===== src/rtl/regfile_writeback_queue.sv =====
// Write-back queue in front of the 16x16 register file: buffers write requests,
// issues one register write per cycle and forwards the youngest pending data.
module regfile_writeback_queue #(
    parameter int DATA_W  = 16,
    parameter int ADDR_W  = 4,
    parameter int DEPTH   = 4,
    parameter int DROP_R0 = 1
) (
    input  logic              CLK,
    input  logic              RST_N,
    input  logic              WB_VALID,
    output logic              WB_READY,
    input  logic [ADDR_W-1:0] WB_RD,
    input  logic [DATA_W-1:0] WB_DATA,
    input  logic              STALL,
    output logic [ADDR_W-1:0] RD,
    output logic [DATA_W-1:0] REGDATA,
    output logic              REGWRITE,
    input  logic [ADDR_W-1:0] LOOKUP_ADDR,
    output logic              LOOKUP_HIT,
    output logic [DATA_W-1:0] LOOKUP_DATA,
    output logic [ADDR_W-1:0] COUNT,
    output logic              EMPTY,
    output logic              FULL
);

    localparam int PTR_W = (DEPTH > 1) ? $clog2(DEPTH) : 1;
    localparam int CNT_W = $clog2(DEPTH + 1);

    logic [ADDR_W-1:0] r_addr [DEPTH];
    logic [DATA_W-1:0] r_data [DEPTH];
    logic [PTR_W-1:0]  r_rdPtr;
    logic [PTR_W-1:0]  r_wrPtr;
    logic [CNT_W-1:0]  r_count;

    logic              w_empty;
    logic              w_full;
    logic              w_pop;
    logic              w_accept;
    logic              w_dropReq;
    logic              w_push;
    logic              w_lookupHit;
    logic [DATA_W-1:0] w_lookupData;
    logic [PTR_W-1:0]  w_idx;
    logic              w_lookupR0;

    assign w_empty   = (r_count == '0);
    assign w_full    = (r_count == CNT_W'(DEPTH));
    assign w_pop     = !w_empty && !STALL;
    assign w_accept  = WB_VALID && (!w_full || w_pop);
    assign w_dropReq = (DROP_R0 != 0) && (WB_RD == '0);
    // A dropped R0 request completes its handshake but never occupies a slot.
    assign w_push    = w_accept && !w_dropReq;

    assign WB_READY  = !w_full || w_pop;
    assign REGWRITE  = w_pop;
    assign RD        = w_empty ? '0 : r_addr[r_rdPtr];
    assign REGDATA   = w_empty ? '0 : r_data[r_rdPtr];
    assign COUNT     = ADDR_W'(r_count);
    assign EMPTY     = w_empty;
    assign FULL      = w_full;

    always_ff @(posedge CLK or negedge RST_N) begin
        if (!RST_N) begin
            r_rdPtr <= '0;
            r_wrPtr <= '0;
            r_count <= '0;
            for (int i = 0; i < DEPTH; i++) begin
                r_addr[i] <= '0;
                r_data[i] <= '0;
            end
        end else begin
            if (w_push) begin
                r_addr[r_wrPtr] <= WB_RD;
                r_data[r_wrPtr] <= WB_DATA;
                r_wrPtr         <= r_wrPtr + 1'b1;
            end
            if (w_pop) begin
                r_rdPtr <= r_rdPtr + 1'b1;
            end
            if (w_push && !w_pop) begin
                r_count <= r_count + 1'b1;
            end else if (w_pop && !w_push) begin
                r_count <= r_count - 1'b1;
            end
        end
    end

    // Walk oldest to youngest so the last match seen is the youngest one.
    assign w_lookupR0 = (DROP_R0 != 0) && (LOOKUP_ADDR == '0);

    always_comb begin
        w_lookupHit  = 1'b0;
        w_lookupData = '0;
        w_idx        = '0;
        for (int k = 0; k < DEPTH; k++) begin
            w_idx = r_rdPtr + PTR_W'(k);
            if ((CNT_W'(k) < r_count) && (r_addr[w_idx] == LOOKUP_ADDR) && !w_lookupR0) begin
                w_lookupHit  = 1'b1;
                w_lookupData = r_data[w_idx];
            end
        end
    end

    assign LOOKUP_HIT  = w_lookupHit;
    assign LOOKUP_DATA = w_lookupData;

endmodule


===== config.mk =====
export PLATFORM = asap7
export DESIGN_NAME = regfile_writeback_queue
export DESIGN_NICKNAME = d
export VERILOG_FILES = /design/src/rtl/regfile_writeback_queue.sv
export SDC_FILE = /design/constraint.sdc
export NUM_CORES = 1
export LEC_CHECK = 0
export BUFFER_PORTS_ARGS = -buffer_cell BUFx4_ASAP7_75t_R
export CELL_PAD_IN_SITES_DETAIL_PLACEMENT = 0
export CELL_PAD_IN_SITES_GLOBAL_PLACEMENT = 1
export CORE_ASPECT_RATIO = 0.8
export CORE_MARGIN = 1
export CORE_UTILIZATION = 43
export CORNER = TC
export DETAILED_ROUTE_END_ITERATION = 6
export PLACE_DENSITY = 0.88
export SKIP_CTS_REPAIR_TIMING = 1
export SLEW_MARGIN = 20
export SYNTH_ARGS = -nofsm -noshare
export SYNTH_HDL_FRONTEND = slang
export SYNTH_SLANG_ARGS = --single-unit

===== constraint.sdc =====
# times in ps, capacitances in fF
create_clock -name CLK -period 355 [get_ports CLK]
set_clock_uncertainty 10 [all_clocks]
set_input_delay 17.75 -clock CLK [delete_from_list [all_inputs] [get_ports CLK]]
set_output_delay 17.75 -clock CLK [all_outputs]
set_load 1 [all_outputs]

# After elaboration in Yosys (flattened, before gate mapping)
# Cells that the tools add are included.
dict set report classes {
  eq_ne 5
  n_reduce_logical 26
  muxes 42
  magnitude_cmp 10
  n_bitwise 5
  add_sub_neg 6
}
# operator count
set op_table {}
lappend op_table {{16-bit 2-to-1 mux} 14}
lappend op_table {{16-bit binary-select mux with 2-bit select} 4}
lappend op_table {{64-bit bitwise mux} 1}
lappend op_table {{4-bit 2-to-1 mux} 10}
lappend op_table {{4-bit binary-select mux with 2-bit select} 4}
lappend op_table {{16-bit demux with 2-bit select} 1}
lappend op_table {{16-bit bitwise mux} 1}
lappend op_table {{4-bit equality test} 4}
lappend op_table {{3-bit greater-or-equal comparator (second input constant)} 5}
lappend op_table {{2-bit inverter with 3-bit output} 5}
lappend op_table {{1-bit logical AND} 14}
lappend op_table {{4-bit demux with 2-bit select} 1}
lappend op_table {{4-bit logical NOT} 2}
lappend op_table {{1-bit logical NOT} 7}
lappend op_table {{1-bit by 3-bit < comparator with 1-bit output (first input constant)} 2}
lappend op_table {{2-bit by 3-bit < comparator with 1-bit output (first input constant)} 2}
lappend op_table {{3-bit 2-to-1 mux} 2}
lappend op_table {{2-bit by 1-bit adder with 2-bit output (second input constant)} 2}
lappend op_table {{2-bit adder (second input constant)} 2}
lappend op_table {{1-bit 2-to-1 mux} 4}
lappend op_table {{3-bit by 1-bit adder with 3-bit output (second input constant)} 1}
lappend op_table {{3-bit equality test (second input constant)} 1}
lappend op_table {{3-bit logical NOT} 1}
lappend op_table {{3-bit by 1-bit < comparator with 1-bit output (second input constant)} 1}
lappend op_table {{3 further kinds} 3}
dict set report word_totals {
  elab_cells 105
  output_inout_bits 45
  ff_bits 87
  in_bits 28
}

# Longest topological paths before layout
# Gate-level depths: netlist (run 1).
dict set report depth {
  word_depth 11
  depth_mapped 10
  ltp_nobuf 8
}

# Worst setup path after synthesis (run 1)
# No wires, ideal clock.
dict set report synth_timing {
  kind {flip-flop to output port}
  startpoint {register r_rdPtr[0]}
  endpoint {output port LOOKUP_DATA[10]}
  t_required_ps 327.2
  stages_incl_launch_ff 10
  n_path_buf 3
  arrival_ps 351.8
  slack_ps -24.6
  path_cell_list {DFFASRHQNx1 BUFx12f BUFx6f OA211x2 OR3x1 AO22x2 BUFx2 OR3x1 OA211x2 OA22x2}
}
dict set report synth_between {
  elab_chain_cells 11
  word_cells_on_any_way 47
  cone_classes {add/sub (3); eq/ne (4); mux (28); bitwise (4); reduce/logical (8)}
}
# element line_no
set synth_lines {}
lappend synth_lines {{from (decl)} 32} ;# logic [PTR_W-1:0] r_rdPtr;
lappend synth_lines {{from (signal assigned)} 79} ;# r_rdPtr <= r_rdPtr + 1'b1;
lappend synth_lines {{2-bit by 1-bit adder with 2-bit output or 2-bit inverter with 3-bit output (tied branches)} {97, 98, 100}}
lappend synth_lines {{2-bit inverter with 3-bit output (not written as such) or 4-bit binary-select mux with 2-bit select (tied branches)} {98, 100}}
lappend synth_lines {{4-bit binary-select mux with 2-bit select or 4-bit 2-to-1 mux (tied branches)} 98} ;# if ((CNT_W'(k) < r_count) && (r_addr[w_idx] == LOOKUP_ADDR) && !w_lookupR0) begin
lappend synth_lines {{4-bit 2-to-1 mux (not written as such)} 98}
lappend synth_lines {{4-bit 2-to-1 mux (not written as such) or 4-bit equality test (tied branches)} 98}
lappend synth_lines {{4-bit equality test or 1-bit logical AND (tied branches)} 98}
lappend synth_lines {{1-bit logical AND} 98}
lappend synth_lines {{1-bit logical AND or 16-bit 2-to-1 mux (tied branches)} 98}
lappend synth_lines {{16-bit 2-to-1 mux (2 in series)} 98}
lappend synth_lines {{16-bit 2-to-1 mux *} 98}
lappend synth_lines {{to (decl)} 21} ;# output logic [DATA_W-1:0] LOOKUP_DATA,
# Every way passes the cells marked *; elsewhere a longest branch is shown, timed or not. The select of a mux whose other input is x is not followed.

# Worst setup path in the final report (run 1)
dict set report layout_timing {
  startpoint {register r_rdPtr[0]}
  endpoint {output port LOOKUP_DATA[8]}
}
# The elaborated chain is that of the path after synthesis.

==> results of run 1 <==
area by class of cell:
class                   instances  area (µm²)  area share [%]
clock buffers                  11       1.064          0.7983
tie cells                      88       3.849           2.887
well taps                     100       2.916           2.187
flip-flops and latches         87       32.98           24.74
clock inverters                 5      0.4082          0.3062
repair buffers                242       26.54           19.90
multi-input cells             614       62.90           47.18
inverters                      58       2.668           2.001
power breakdown:
group	internal [mW]	total, mW	switching, mW	leakage, nW
clock network	0.0579	0.165	0.107	1.67
logic	1.57	2.73	1.16	92.4
registers	0.498	0.660	0.162	15.0
total	2.13	3.56	1.43	109
synthesized netlist by cell type, drive strengths merged, types with 2 or more instances:
master,instances,share of area [%]
AND2,38,3.2
AND3,10,0.85
AND4,18,1.8
AO21,170,14
AOI21,19,2.2
AOI211,4,0.68
BUF,73,5.7
DFFASRHQN,87,32
INV,58,2.5
NAND2,62,5.4
NOR2,87,7.5
OA21,25,2.5
OA211,102,12
OA22,16,2.3
OAI21,10,1.1
OR3,25,2.1
OR4,4,0.40
XNOR2,16,2.5
XOR2,2,0.31
sequential cells by signal, summed over array words and instances, names as in the netlist:
signal,count
r_count,3
r_wrPtr,2
r_rdPtr,2
r_addr,16
r_data,64
per-stage QoR:
step | util (%) | total power, mW | hold WS, ps | std cells
4_1_cts | 52.48 | 3.207 | -35.48 | 1129
5_1_grt | 57.33 | 3.679 | 0.1108 | 1205
3_3_place_gp | 51.85 | 3.027 | 42.56 | 1113
3_5_place_dp | 51.85 | 3.042 | 42.94 | 1113
2_1_floorplan | - | 2.403 | -13.41 | 920
6_report | 57.33 | 3.557 | -0.2923 | 1205
worst max-delay path, cell delays in order, from the launching register on:
cell         delay, ps
DFFASRHQNx1         63
BUFx6f              25
BUFx6f              24
NAND2x1             11
OA211x2             39
OR3x1               30
AO221x1             33
BUFx6f              23
BUFx6f              22
OR3x1               27
OA211x2             35
OA22x2              28
BUFx4               26
kinds of logic after synthesis:
| family | Yosys count | share of synthesized area (%) |
|---|---|---|
| AOI/OAI and AO/OA | 349 | 35.22 |
| other | 2 | 0.08513 |
| DFF | 87 | 32.09 |
| xor gates and xnor gates | 18 | 2.838 |
| and+or+nand+nor | 247 | 21.57 |
| buffers and inverters | 131 | 8.201 |
metal layers:
layer | GRT usage, % | vias up | routed length [µm]
M1 | - | 3373 | -
M2 | 24.30 | 4871 | 1020
M3 | 19.06 | 678 | 1333
M4 | 3.086 | 69 | 369
M5 | 1.491 | 0 | 46
M6 | 0 | 0 | 0
M7 | 0 | - | 0
worst min-delay path by stage:
stage                                   to  slack, ps  cells after the start
global placement    r_data[24]$_DFFE_PN0P_         43                      2
floorplan            r_addr[0]$_DFFE_PN0P_        -13                      0
global route        r_data[20]$_DFFE_PN0P_        0.1                      4
CTS                 r_data[11]$_DFFE_PN0P_        -35                      2
detailed placement  r_data[11]$_DFFE_PN0P_         43                      2
finish              r_data[16]$_DFFE_PN0P_       -0.3                      3
==> out/summary.md, run 1 <==
The length of the first detailed-routing pass in iterations came out at 4. Clock tree synthesis found a total of 87 sinks. The final count of pins violating max slew came out at 0. The share of synthesized registers carrying an async set or reset works out to 100.0%.

The placed instances occupy a cell area of 120.6 µm². The core footprint is 232.6 µm², and the post-detailed-route wirelength per cell is 2.299 µm. The worst setup path is launched from a flip-flop. Register bit count reported by yosys: 87. Detailed routing inserted a total of 8991 vias. The clock period minus worst slack was 487.4 ps. OpenSTA, run right after detailed placement, puts the worst setup slack at -48.01 ps.

The clock reaches the later pin of the worst-skew pair after 68 ps. The via count of the first global-routing pass came out at 7376. For the relative slew slack, the log shows 21.25%. Tracing the worst setup path back leads to its startpoint at r_rdPtr[0]$_DFFE_PN0P_. The full die area is 305.2 µm², and the total detailed-routing wirelength is 2770 µm. The critical path start-end classification was flip-flop to primary output.

The number of buffers created by CTS was 9; the netlist area before placement was 102.8 µm². The run gives 1 as the count of synthesis-stage warnings from yosys. The finished cells cover 133.3 µm².

The number of antenna diodes in the final layout is 0. The most common library cell in the layout ignoring fill and taps is AO21x1. The logs give 327 ps for the required time of the critical path and 36 for the number of unique standard cell types used by synthesis.

For the worst flop-to-flop path, the logic depth is 9. The arrival time of data at the critical path endpoint came out at 460 ps. The endpoint type of the worst setup path is a primary output. The I/O pin total is 73. The flow ran to the end, but the final reports show violations. The tools report the overflow left after global routing as 0. The CTS root buffer was BUFx4.

The power density normalized to cell area works out to 26680 nW/µm². The largest net degree at the start of global routing came out at 88. The most critical setup path has its endpoint at LOOKUP_DATA[8]. The horizontal die dimension came out at 19.28 µm. Average size of a mapped cell: 0.1232 µm². The congestion estimate from routability-driven global placement came to 0.5551. The run gives 9.820% as the overall global routing resource usage. The run gives 109.1 nW as the leakage component of the power. The tool flagged a number of max-cap violations equal to 0.

TritonCTS built the clock tree. The final reports fail on hold timing, setup timing. Relative to the synthesized area, the layout overhead comes to 29.74%. The die boundary height is 15.83 µm. The tools report the critical register-to-register path endpoint as r_data[4]$_DFFE_PN0P_. The tightest min-delay check is of the primary input to async pin type.

After detailed routing, the number of vias per cell comes to 7.461. Share of the yosys chip area belonging to registers: 32.09%. The placed wire-length estimate came out at 1663 µm. The count of unresolved DRC violations after routing was 0. Residual antenna-violating net count after detailed routing: 0.

The first global-routing pass estimated 3797 µm of wire. In the finished design, the share of the clock period the worst path needs comes to 137.3%. The number of buffers added on ports is 71, and the final total negative setup slack is -2455 ps. After clock tree synthesis, the clock-pin slew on the worst setup and hold paths is 29 ps.

Of the cells placed in the final design, the portion with a size suffix greater than 1 is 43.17%. Setup violations remaining at the end of the flow were counted as 33. The worst-case IR drop observed on VDD is 6.404 mV. For this run, the post-layout net count is 1128.

For the worst setup slack for register-to-register paths, the log shows 20 ps. The worst register-to-register path begins at r_count[1]$_DFFE_PN0P_. The effective utilization at floorplan is 44.19%, and the worst-case setup margin in the final layout is -132.4 ps.

The run gives 258 as the iteration-0 DRC count of the detailed router. Largest fanout on the critical path: 8. The floorplan has 50 rows. The deepest clock path buffer count is 2. The actual transition at the worst max-transition pin is 252.0 ps. The most used flip-flop cell after synthesis is DFFASRHQNx1. Timing would allow up to 2052 MHz. The layout has 1266 filler cells.

The library cells used most frequently in the layout, excluding fill and tap cells, are AO21x1, OA211x2, DFFASRHQNx1, TIEHIx1, NOR2x1. The tools report the count of final hold-check violations as 3. Setup repair after global routing could not meet its margin everywhere. Counting every instance in the synthesized netlist gives 834. H-tree level count: 3.

The tools report the final-layout worst hold slack as -0.2923 ps.
No activity file was read; power rests on OpenSTA's default activity.
==> inputs of run 2 (changes only) <==
Settings changed: CORE_UTILIZATION 43 to 48, PLACE_DENSITY 0.88 to 0.92, RECOVER_POWER set to 25.
Clock period 355 ps to 490 ps, I/O delays scaled along.
==> run 2 against run 1 <==
- the run ends with slew limit, setup timing unresolved
- critical path depth down 1
- clock power is 12% lower
- sequential power down 27%
- power down 37%
- via count fell by 6.0%
- non-clock buffer count fell by 96
- clock-buffer cell count increased by 4
- critical path type unchanged
- critical endpoint is now LOOKUP_DATA[0]
- largest cell class unchanged
==> out/summary.md, run 2 (synthesized netlist as in run 1, its figures left out) <==
The die boundary height was 15.09 µm (was 15.83 µm); the average via count per standard cell was 7.645 (was 7.461). The tools report the leakage component of the power as 91.24 nW (was 109.1 nW). Critical path start-end classification: flip-flop to primary output (unchanged).

The internal power contribution came out at 1.310 mW (was 2.127 mW). The share of layout cells above drive strength 1 works out to 37.13% (was 43.17%). Power density normalized to cell area: 18530 nW/µm² (was 26680 nW/µm²). The logs give 6.5% (was 4.6%) for the part of the power in the clock network and 67 ps (was 68 ps) for the later-pin clock latency in the skew report. The logs give 34.84 ps (was -48.01 ps) for the worst setup slack after placement and 0 (unchanged) for the total of max-cap violations.

The actual transition at the worst max-transition pin works out to 428.8 ps (was 252.0 ps). The number of rows in the core area is 48 (was 50), and the clock-pin slew of the registers on the worst-case setup and hold paths is 27 ps (was 29 ps). The CTS root buffer was BUFx4 (unchanged). The wire length on M4 was 313 µm (was 369 µm); the final count of pins violating max slew was 88 (was 0). The worst path in the final design needs a cycle of 514.5 ps, including I/O delays and setup. For the final total negative setup slack, the log shows -336.1 ps (was -2455 ps). For the I/O pin total, the log shows 73 (unchanged). Critical path's slowest cell: DFFASRHQNx1 (unchanged). The area of all placed cells without fillers was 120.6 µm² (was 133.3 µm²); the overall power after layout was 2.234 mW (was 3.557 mW). The tools report the iteration-0 DRC count of the detailed router as 280 (was 258).

Setup repair after global routing could not meet its margin everywhere. Most used cells in the layout excluding fill and tap cells: AO21x1, OA211x2, DFFASRHQNx1, TIEHIx1, NOR2x1 (unchanged). First-pass GRT wire length: 3602 µm (was 3797 µm).

The logs give 480 ps (was 460 ps) for the arrival time of data at the critical path endpoint and 48.62% (was 44.19%) for the effective utilization at floorplan. The relative contribution of combinational cells to total power came out at 71.9% (was 76.8%). The overall global routing resource usage is 10.04% (was 9.820%).

Clock net sink count: 87 (unchanged). Register name with the most flops: r_data (unchanged). The tools report the H-tree level count as 3 (unchanged).

The stage delay of the slowest cell on the critical path works out to 87 ps (was 63 ps). The path class of the lowest-slack min-delay path is primary input to flip-flop (was primary input to async pin). For the worst-case setup margin in the final layout, the log shows -24.50 ps (was -132.4 ps). The sequential group share of total power was 21.6% (was 18.5%); the count of buffer and inverter cells on the critical path was 4 (was 5).

The core footprint is 211.4 µm² (was 232.6 µm²), and the maximum vdd ir drop is 8.421 mV (was 6.404 mV). The type of element launching the critical path is a flip-flop (unchanged). The deepest clock path buffer count came out at 2 (unchanged).

The logs give 9 (unchanged) for the number of buffers created by CTS and 1039 (was 1113) for the number of cells in the design after placement. The total cell area at the placement stage was 113.4 µm² (was 120.6 µm²). The residual antenna-violating net count after detailed routing was 0 (unchanged); the core occupancy in the finished layout was 57.06% (was 57.33%). The number of buffers added on ports came out at 71 (unchanged).

The horizontal die dimension came out at 18.36 µm (was 19.28 µm). The count of unresolved DRC violations after routing is 0 (unchanged), and the total detailed-routing wirelength is 2400 µm (was 2770 µm). The switching power is 0.9239 mW (was 1.430 mW). The logs give 16 (was 33) for the number of setup violations in the final report and 4 (unchanged) for the length of the first detailed-routing pass in iterations. Post-detailed-route wirelength per cell: 2.170 µm (was 2.299 µm).

The largest delay contributor family on the critical path is compound AO/OA/AOI/OAI gates (unchanged). Relative slew slack: -34.01% (was 21.25%). The via count of the first global-routing pass came out at 7018 (was 7376). Most common library cell in the layout ignoring fill and taps: AO21x1 (unchanged). The run finished, with violations left. Regs by FF count: r_data x64, r_addr x16, r_count x3 (unchanged). The count of nets after finishing is 1033 (was 1128). For the number of diodes, the log shows 0 (unchanged). The required time of the critical path was 456 ps (was 327 ps). Number of flip-flops in the largest register: 64 (unchanged).

The M2 wire length was 919 µm (was 1020 µm). The placer's final routability congestion estimate was 0.5680 (was 0.5551); the final-layout worst hold slack was 11.30 ps (was -0.2923 ps). The final critical path takes up 105.0% of the cycle. The largest fanout on the critical path is 8 (unchanged), and the overflow left after global routing is 0 (unchanged). The run gives 1106 (was 1205) as the non-filler instance count after layout. M3 routed wirelength: 1130 µm (was 1333 µm). The tools report the endpoint type of the worst setup path as a primary output (unchanged).

The area growth from synthesis to layout was 17.37% (was 29.74%); the total number of vias was 8455 (was 8991). The full die area is 276.9 µm² (was 305.2 µm²). Largest net degree at the start of global routing: 88 (unchanged). Placed wire-length estimate: 1529 µm (was 1663 µm).

TritonCTS built the clock tree. The share of total power consumed by net switching came out at 41.35% (was 40.20%). The highest attainable clock frequency is 1944 MHz. Violated checks: slew limit, setup timing (was hold timing, setup timing). Cell Chain, Critical Path: BUFx3, BUFx6f, NAND2x2, OA211x2, AO21x1, XOR2x2, OR5x1, BUFx3, OA211x2, OA22x2, BUFx6f (was BUFx6f, BUFx6f, NAND2x1, OA211x2, OR3x1, AO221x1, BUFx6f, BUFx6f, OR3x1, OA211x2, OA22x2, BUFx4). The filler cell count came out at 1196 (was 1266).

The tools report the count of final hold-check violations as 0 (was 3).
==> run 2: worst register-to-register path: stages, from the launching register on <==
cell and delay (ps):
DFFASRHQNx1 70, INVx1 36, OR3x2 59, BUFx3 39
INVx2 25, NOR2x1 22, AND2x2 29, AND3x1 18
AO21x1 22, XNOR2x2 28
==> run 2: final cells by class <==
type	instances	area, µm²	share of cell area (%)
clock inverters	1	0.07290	0.06044
inverters	58	2.595	2.152
flip-flops and latches	87	32.98	27.35
multi-input cells	615	61.70	51.16
tie cells	88	3.849	3.191
clock buffers	15	1.925	1.596
well taps	96	2.799	2.321
repair buffers	146	14.68	12.17
==> run 2: power groups by stage <==
| stage | sequential (mW) | combinational (mW) | clock (mW) |
|---|---|---|---|
| after floorplan | 0.470 | 1.27 | 0 |
| after global placement | 0.491 | 1.52 | 0 |
| after detailed placement | 0.490 | 1.53 | 0 |
| after CTS | 0.484 | 1.53 | 0.146 |
| after global routing | 0.490 | 1.68 | 0.152 |
| final | 0.483 | 1.61 | 0.145 |
==> run 2: worst paths after layout <==
path	startpoint	to	slack (ps)	cells past startpoint
max	r_rdPtr[0]$_DFFE_PN0P_	LOOKUP_DATA[0]	-24	11
min	WB_DATA[8]	r_data[8]$_DFFE_PN0P_	11	4
max reg2reg	r_count[2]$_DFFE_PN0P_	r_count[2]$_DFFE_PN0P_	119	9
min reg2reg	r_data[40]$_DFFE_PN0P_	r_data[40]$_DFFE_PN0P_	66	2
max in group asynchronous	RST_N	r_data[5]$_DFFE_PN0P_	339	2
min in group asynchronous	RST_N	r_data[27]$_DFFE_PN0P_	43	2
==> run 2: per-layer routing <==
layer / global-route usage (%) / share of wire, % / vias up
M7: 0 / 0 / -
M6: 0 / 0 / 0
M5: 1.516 / 1.5 / 0
M4: 2.839 / 13 / 59
M3: 18.94 / 47 / 604
M2: 25.75 / 38 / 4605
M1: - / - / 3187
==> inputs of run 3 (changes only) <==
Settings changed: SETUP_SLACK_MARGIN set to 15.0.
==> run 3 against run 2 <==
- the flow still finishes with violations (slew limit, setup timing)
- non-clock buffer count increased by 1
- die area unchanged
- flip-flop and latch count unchanged
- routed wire length increased by 0.17%
- maximum frequency decreased by 0.18%
- critical path depth unchanged
- setup slack got worse by 0.92 ps
==> out/summary.md, run 3 (synthesized netlist as in run 1, its figures left out) <==
The count of unresolved DRC violations after routing is 0 (unchanged). The startpoint of the worst setup timing path is r_rdPtr[0]$_DFFE_PN0P_ (unchanged). The CTS root buffer is BUFx4 (unchanged). Regs by FF count: r_data x64, r_addr x16, r_count x3 (unchanged).

The tools report the final count of pins violating max slew as 88 (unchanged). The register name with the most flops is r_data (unchanged). The share of layout cells above drive strength 1 came out at 37.19% (was 37.13%). The run gives 1034 (was 1033) as the count of nets after finishing. Violated checks: slew limit, setup timing (unchanged). The run gives 211.4 µm² (unchanged) as the core footprint. The highest attainable clock frequency is 1940 MHz (was 1944 MHz), and the area growth from synthesis to layout is 17.64% (was 17.37%).

The logs give 16 (unchanged) for the number of setup violations in the final report and 3602 µm (unchanged) for the first-pass GRT wire length. The overall global routing resource usage was 10.04% (unchanged). Critical register-to-register path endpoint: r_count[2]$_DFFE_PN0P_ (unchanged). The largest net degree at the start of global routing came out at 88 (unchanged). The largest fanout on the critical path works out to 8 (unchanged). The M2 wire length was 923 µm (was 919 µm). The leakage component of the power was 91.67 nW (was 91.24 nW); the required time of the critical path was 456 ps (about the same). The number of buffers added on ports is 71 (unchanged), and the period utilization is 105.2% (was 105.0%). TritonCTS built the clock tree. For the placer's final routability congestion estimate, the log shows 0.5680 (unchanged). The die boundary height is 15.09 µm (unchanged), and the maximum vdd ir drop is 9.088 mV (was 8.421 mV).

The horizontal die dimension works out to 18.36 µm (unchanged). The clock-pin slew of the registers on the worst-case setup and hold paths was 27 ps (about the same). Path class of the lowest-slack min-delay path: primary input to flip-flop (unchanged).

The depth of the worst register-to-register path is 9 (unchanged), and the count of final hold-check violations is 0 (unchanged). For the I/O pin total, the log shows 73 (unchanged). The M3 routed wirelength came out at 1134 µm (was 1130 µm).

Wire length on M4: 308 µm (was 313 µm). The arrival time of data at the critical path endpoint came out at 481 ps (was 480 ps). The power density normalized to cell area came out at 18550 nW/µm² (was 18530 nW/µm²). The post-detailed-route wirelength per cell was 2.172 µm (was 2.170 µm); the total of max-cap violations was 0 (unchanged). The later-pin clock latency in the skew report was 66 ps (was 67 ps). Critical path start-end classification: flip-flop to primary output (unchanged). The overflow left after global routing is 0 (unchanged). The type of element launching the critical path is a flip-flop (unchanged).

The via count of the first global-routing pass came out at 7018 (unchanged). The logs give 4 (unchanged) for the length of the first detailed-routing pass in iterations and 2404 µm (was 2400 µm) for the total detailed-routing wirelength. The placed wire-length estimate is 1529 µm (unchanged), and the H-tree level count is 3 (unchanged). The clock period minus worst slack came out at 515.4 ps (was 514.5 ps). The number of rows in the core area was 48 (unchanged). The residual antenna-violating net count after detailed routing came out at 0 (unchanged).

The tools report the total cell area at the placement stage as 113.4 µm² (unchanged). For the number of diodes, the log shows 0 (unchanged). The logs give 257 (was 280) for the iteration-0 DRC count of the detailed router and 2.242 mW (was 2.234 mW) for the overall power after layout.

For the core occupancy in the finished layout, the log shows 57.20% (was 57.06%). The tools report the capture point of the worst path as LOOKUP_DATA[0] (unchanged). The tools report the startpoint of the worst-slack reg-to-reg timing path as r_count[2]$_DFFE_PN0P_ (unchanged).

The actual transition at the worst max-transition pin is 435.5 ps (was 428.8 ps). The tools report the filler cell count as 1195 (was 1196). The average via count per standard cell was 7.627 (was 7.645); the deepest clock path buffer count was 2 (unchanged). The clock net sink count is 87 (unchanged). The most common library cell in the layout ignoring fill and taps is AO21x1 (unchanged). The run finished, with violations left.

Most used cells in the layout excluding fill and tap cells: AO21x1, OA211x2, DFFASRHQNx1, TIEHIx1, NOR2x1 (unchanged). The endpoint type of the worst setup path was a primary output (unchanged). The number of buffers created by CTS is 9 (unchanged). The logs give 48.62% (unchanged) for the effective utilization at floorplan and 8443 (was 8455) for the total number of vias. Full die area: 276.9 µm² (unchanged). The run gives -36.09% (was -34.01%) as the relative slew slack. Setup repair after global routing could not meet its margin everywhere.

The area of all placed cells without fillers was 120.9 µm² (was 120.6 µm²); the number of flip-flops in the largest register was 64 (unchanged). The run gives 119 ps (about the same) as the worst setup slack for register-to-register paths. For the worst-case setup margin in the final layout, the log shows -25.42 ps (was -24.50 ps).
[run 3: through the flow]
step	hold WS (ps)	setup TNS (ps)	worst slack, ps	cells
floorplan	-6.663	0	103.7	920
global placement	49.46	0	40.52	1039
detailed placement	49.62	0	34.84	1039
CTS	-25.70	-679.9	-42.31	1055
global route	7.339	-533.7	-36.36	1107
finish	11.63	-347.5	-25.42	1107
[run 3: worst min path at each step]
stage          cells past startpoint                      to   startpoint  slack, ps
5_1_grt                            4  r_data[19]$_DFFE_PN0P_   WB_DATA[3]          7
2_1_floorplan                      0   r_addr[0]$_DFFE_PN0P_        RST_N         -7
3_5_place_dp                       2  r_data[56]$_DFFE_PN0P_   WB_DATA[8]         50
3_3_place_gp                       2  r_data[27]$_DFFE_PN0P_  WB_DATA[11]         49
6_report                           4   r_data[8]$_DFFE_PN0P_   WB_DATA[8]         12
4_1_cts                            2  r_data[53]$_DFFE_PN0P_   WB_DATA[5]        -26
[run 3: cell type report]
cell class	count	area, µm²	share of cell area [%]
multi-input combinational	615	61.70	51.04
sequential	87	32.98	27.28
timing repair buffer	147	14.96	12.37
tie	88	3.849	3.184
tap	96	2.799	2.316
inverter	58	2.595	2.147
clock buffer	15	1.925	1.592
clock inverter	1	0.07290	0.06031
[run 3: worst max-delay path, stage by stage, from the launching register on]
cell	delay, ps
DFFASRHQNx1	87
BUFx3	32
BUFx6f	20
NAND2x2	8
OA211x2	37
AO21x1	27
XOR2x2	28
OR5x1	56
BUFx3	32
OA211x2	38
OA22x2	29
BUFx6f	19
[run 3: routing by layer]
layer | up-vias | track usage [%] | share of wire [%]
M4 | 49 | 2.839 | 13
M3 | 589 | 18.94 | 47
M5 | 0 | 1.516 | 1.5
M1 | 3189 | - | -
M7 | - | 0 | 0
M2 | 4616 | 25.75 | 38
M6 | 0 | 0 | 0
[run 3: power by group]
group | internal, mW | switching (mW)
logic | 0.882 | 0.733
registers | 0.361 | 0.122
clock network | 0.0733 | 0.0715
total | 1.32 | 0.926
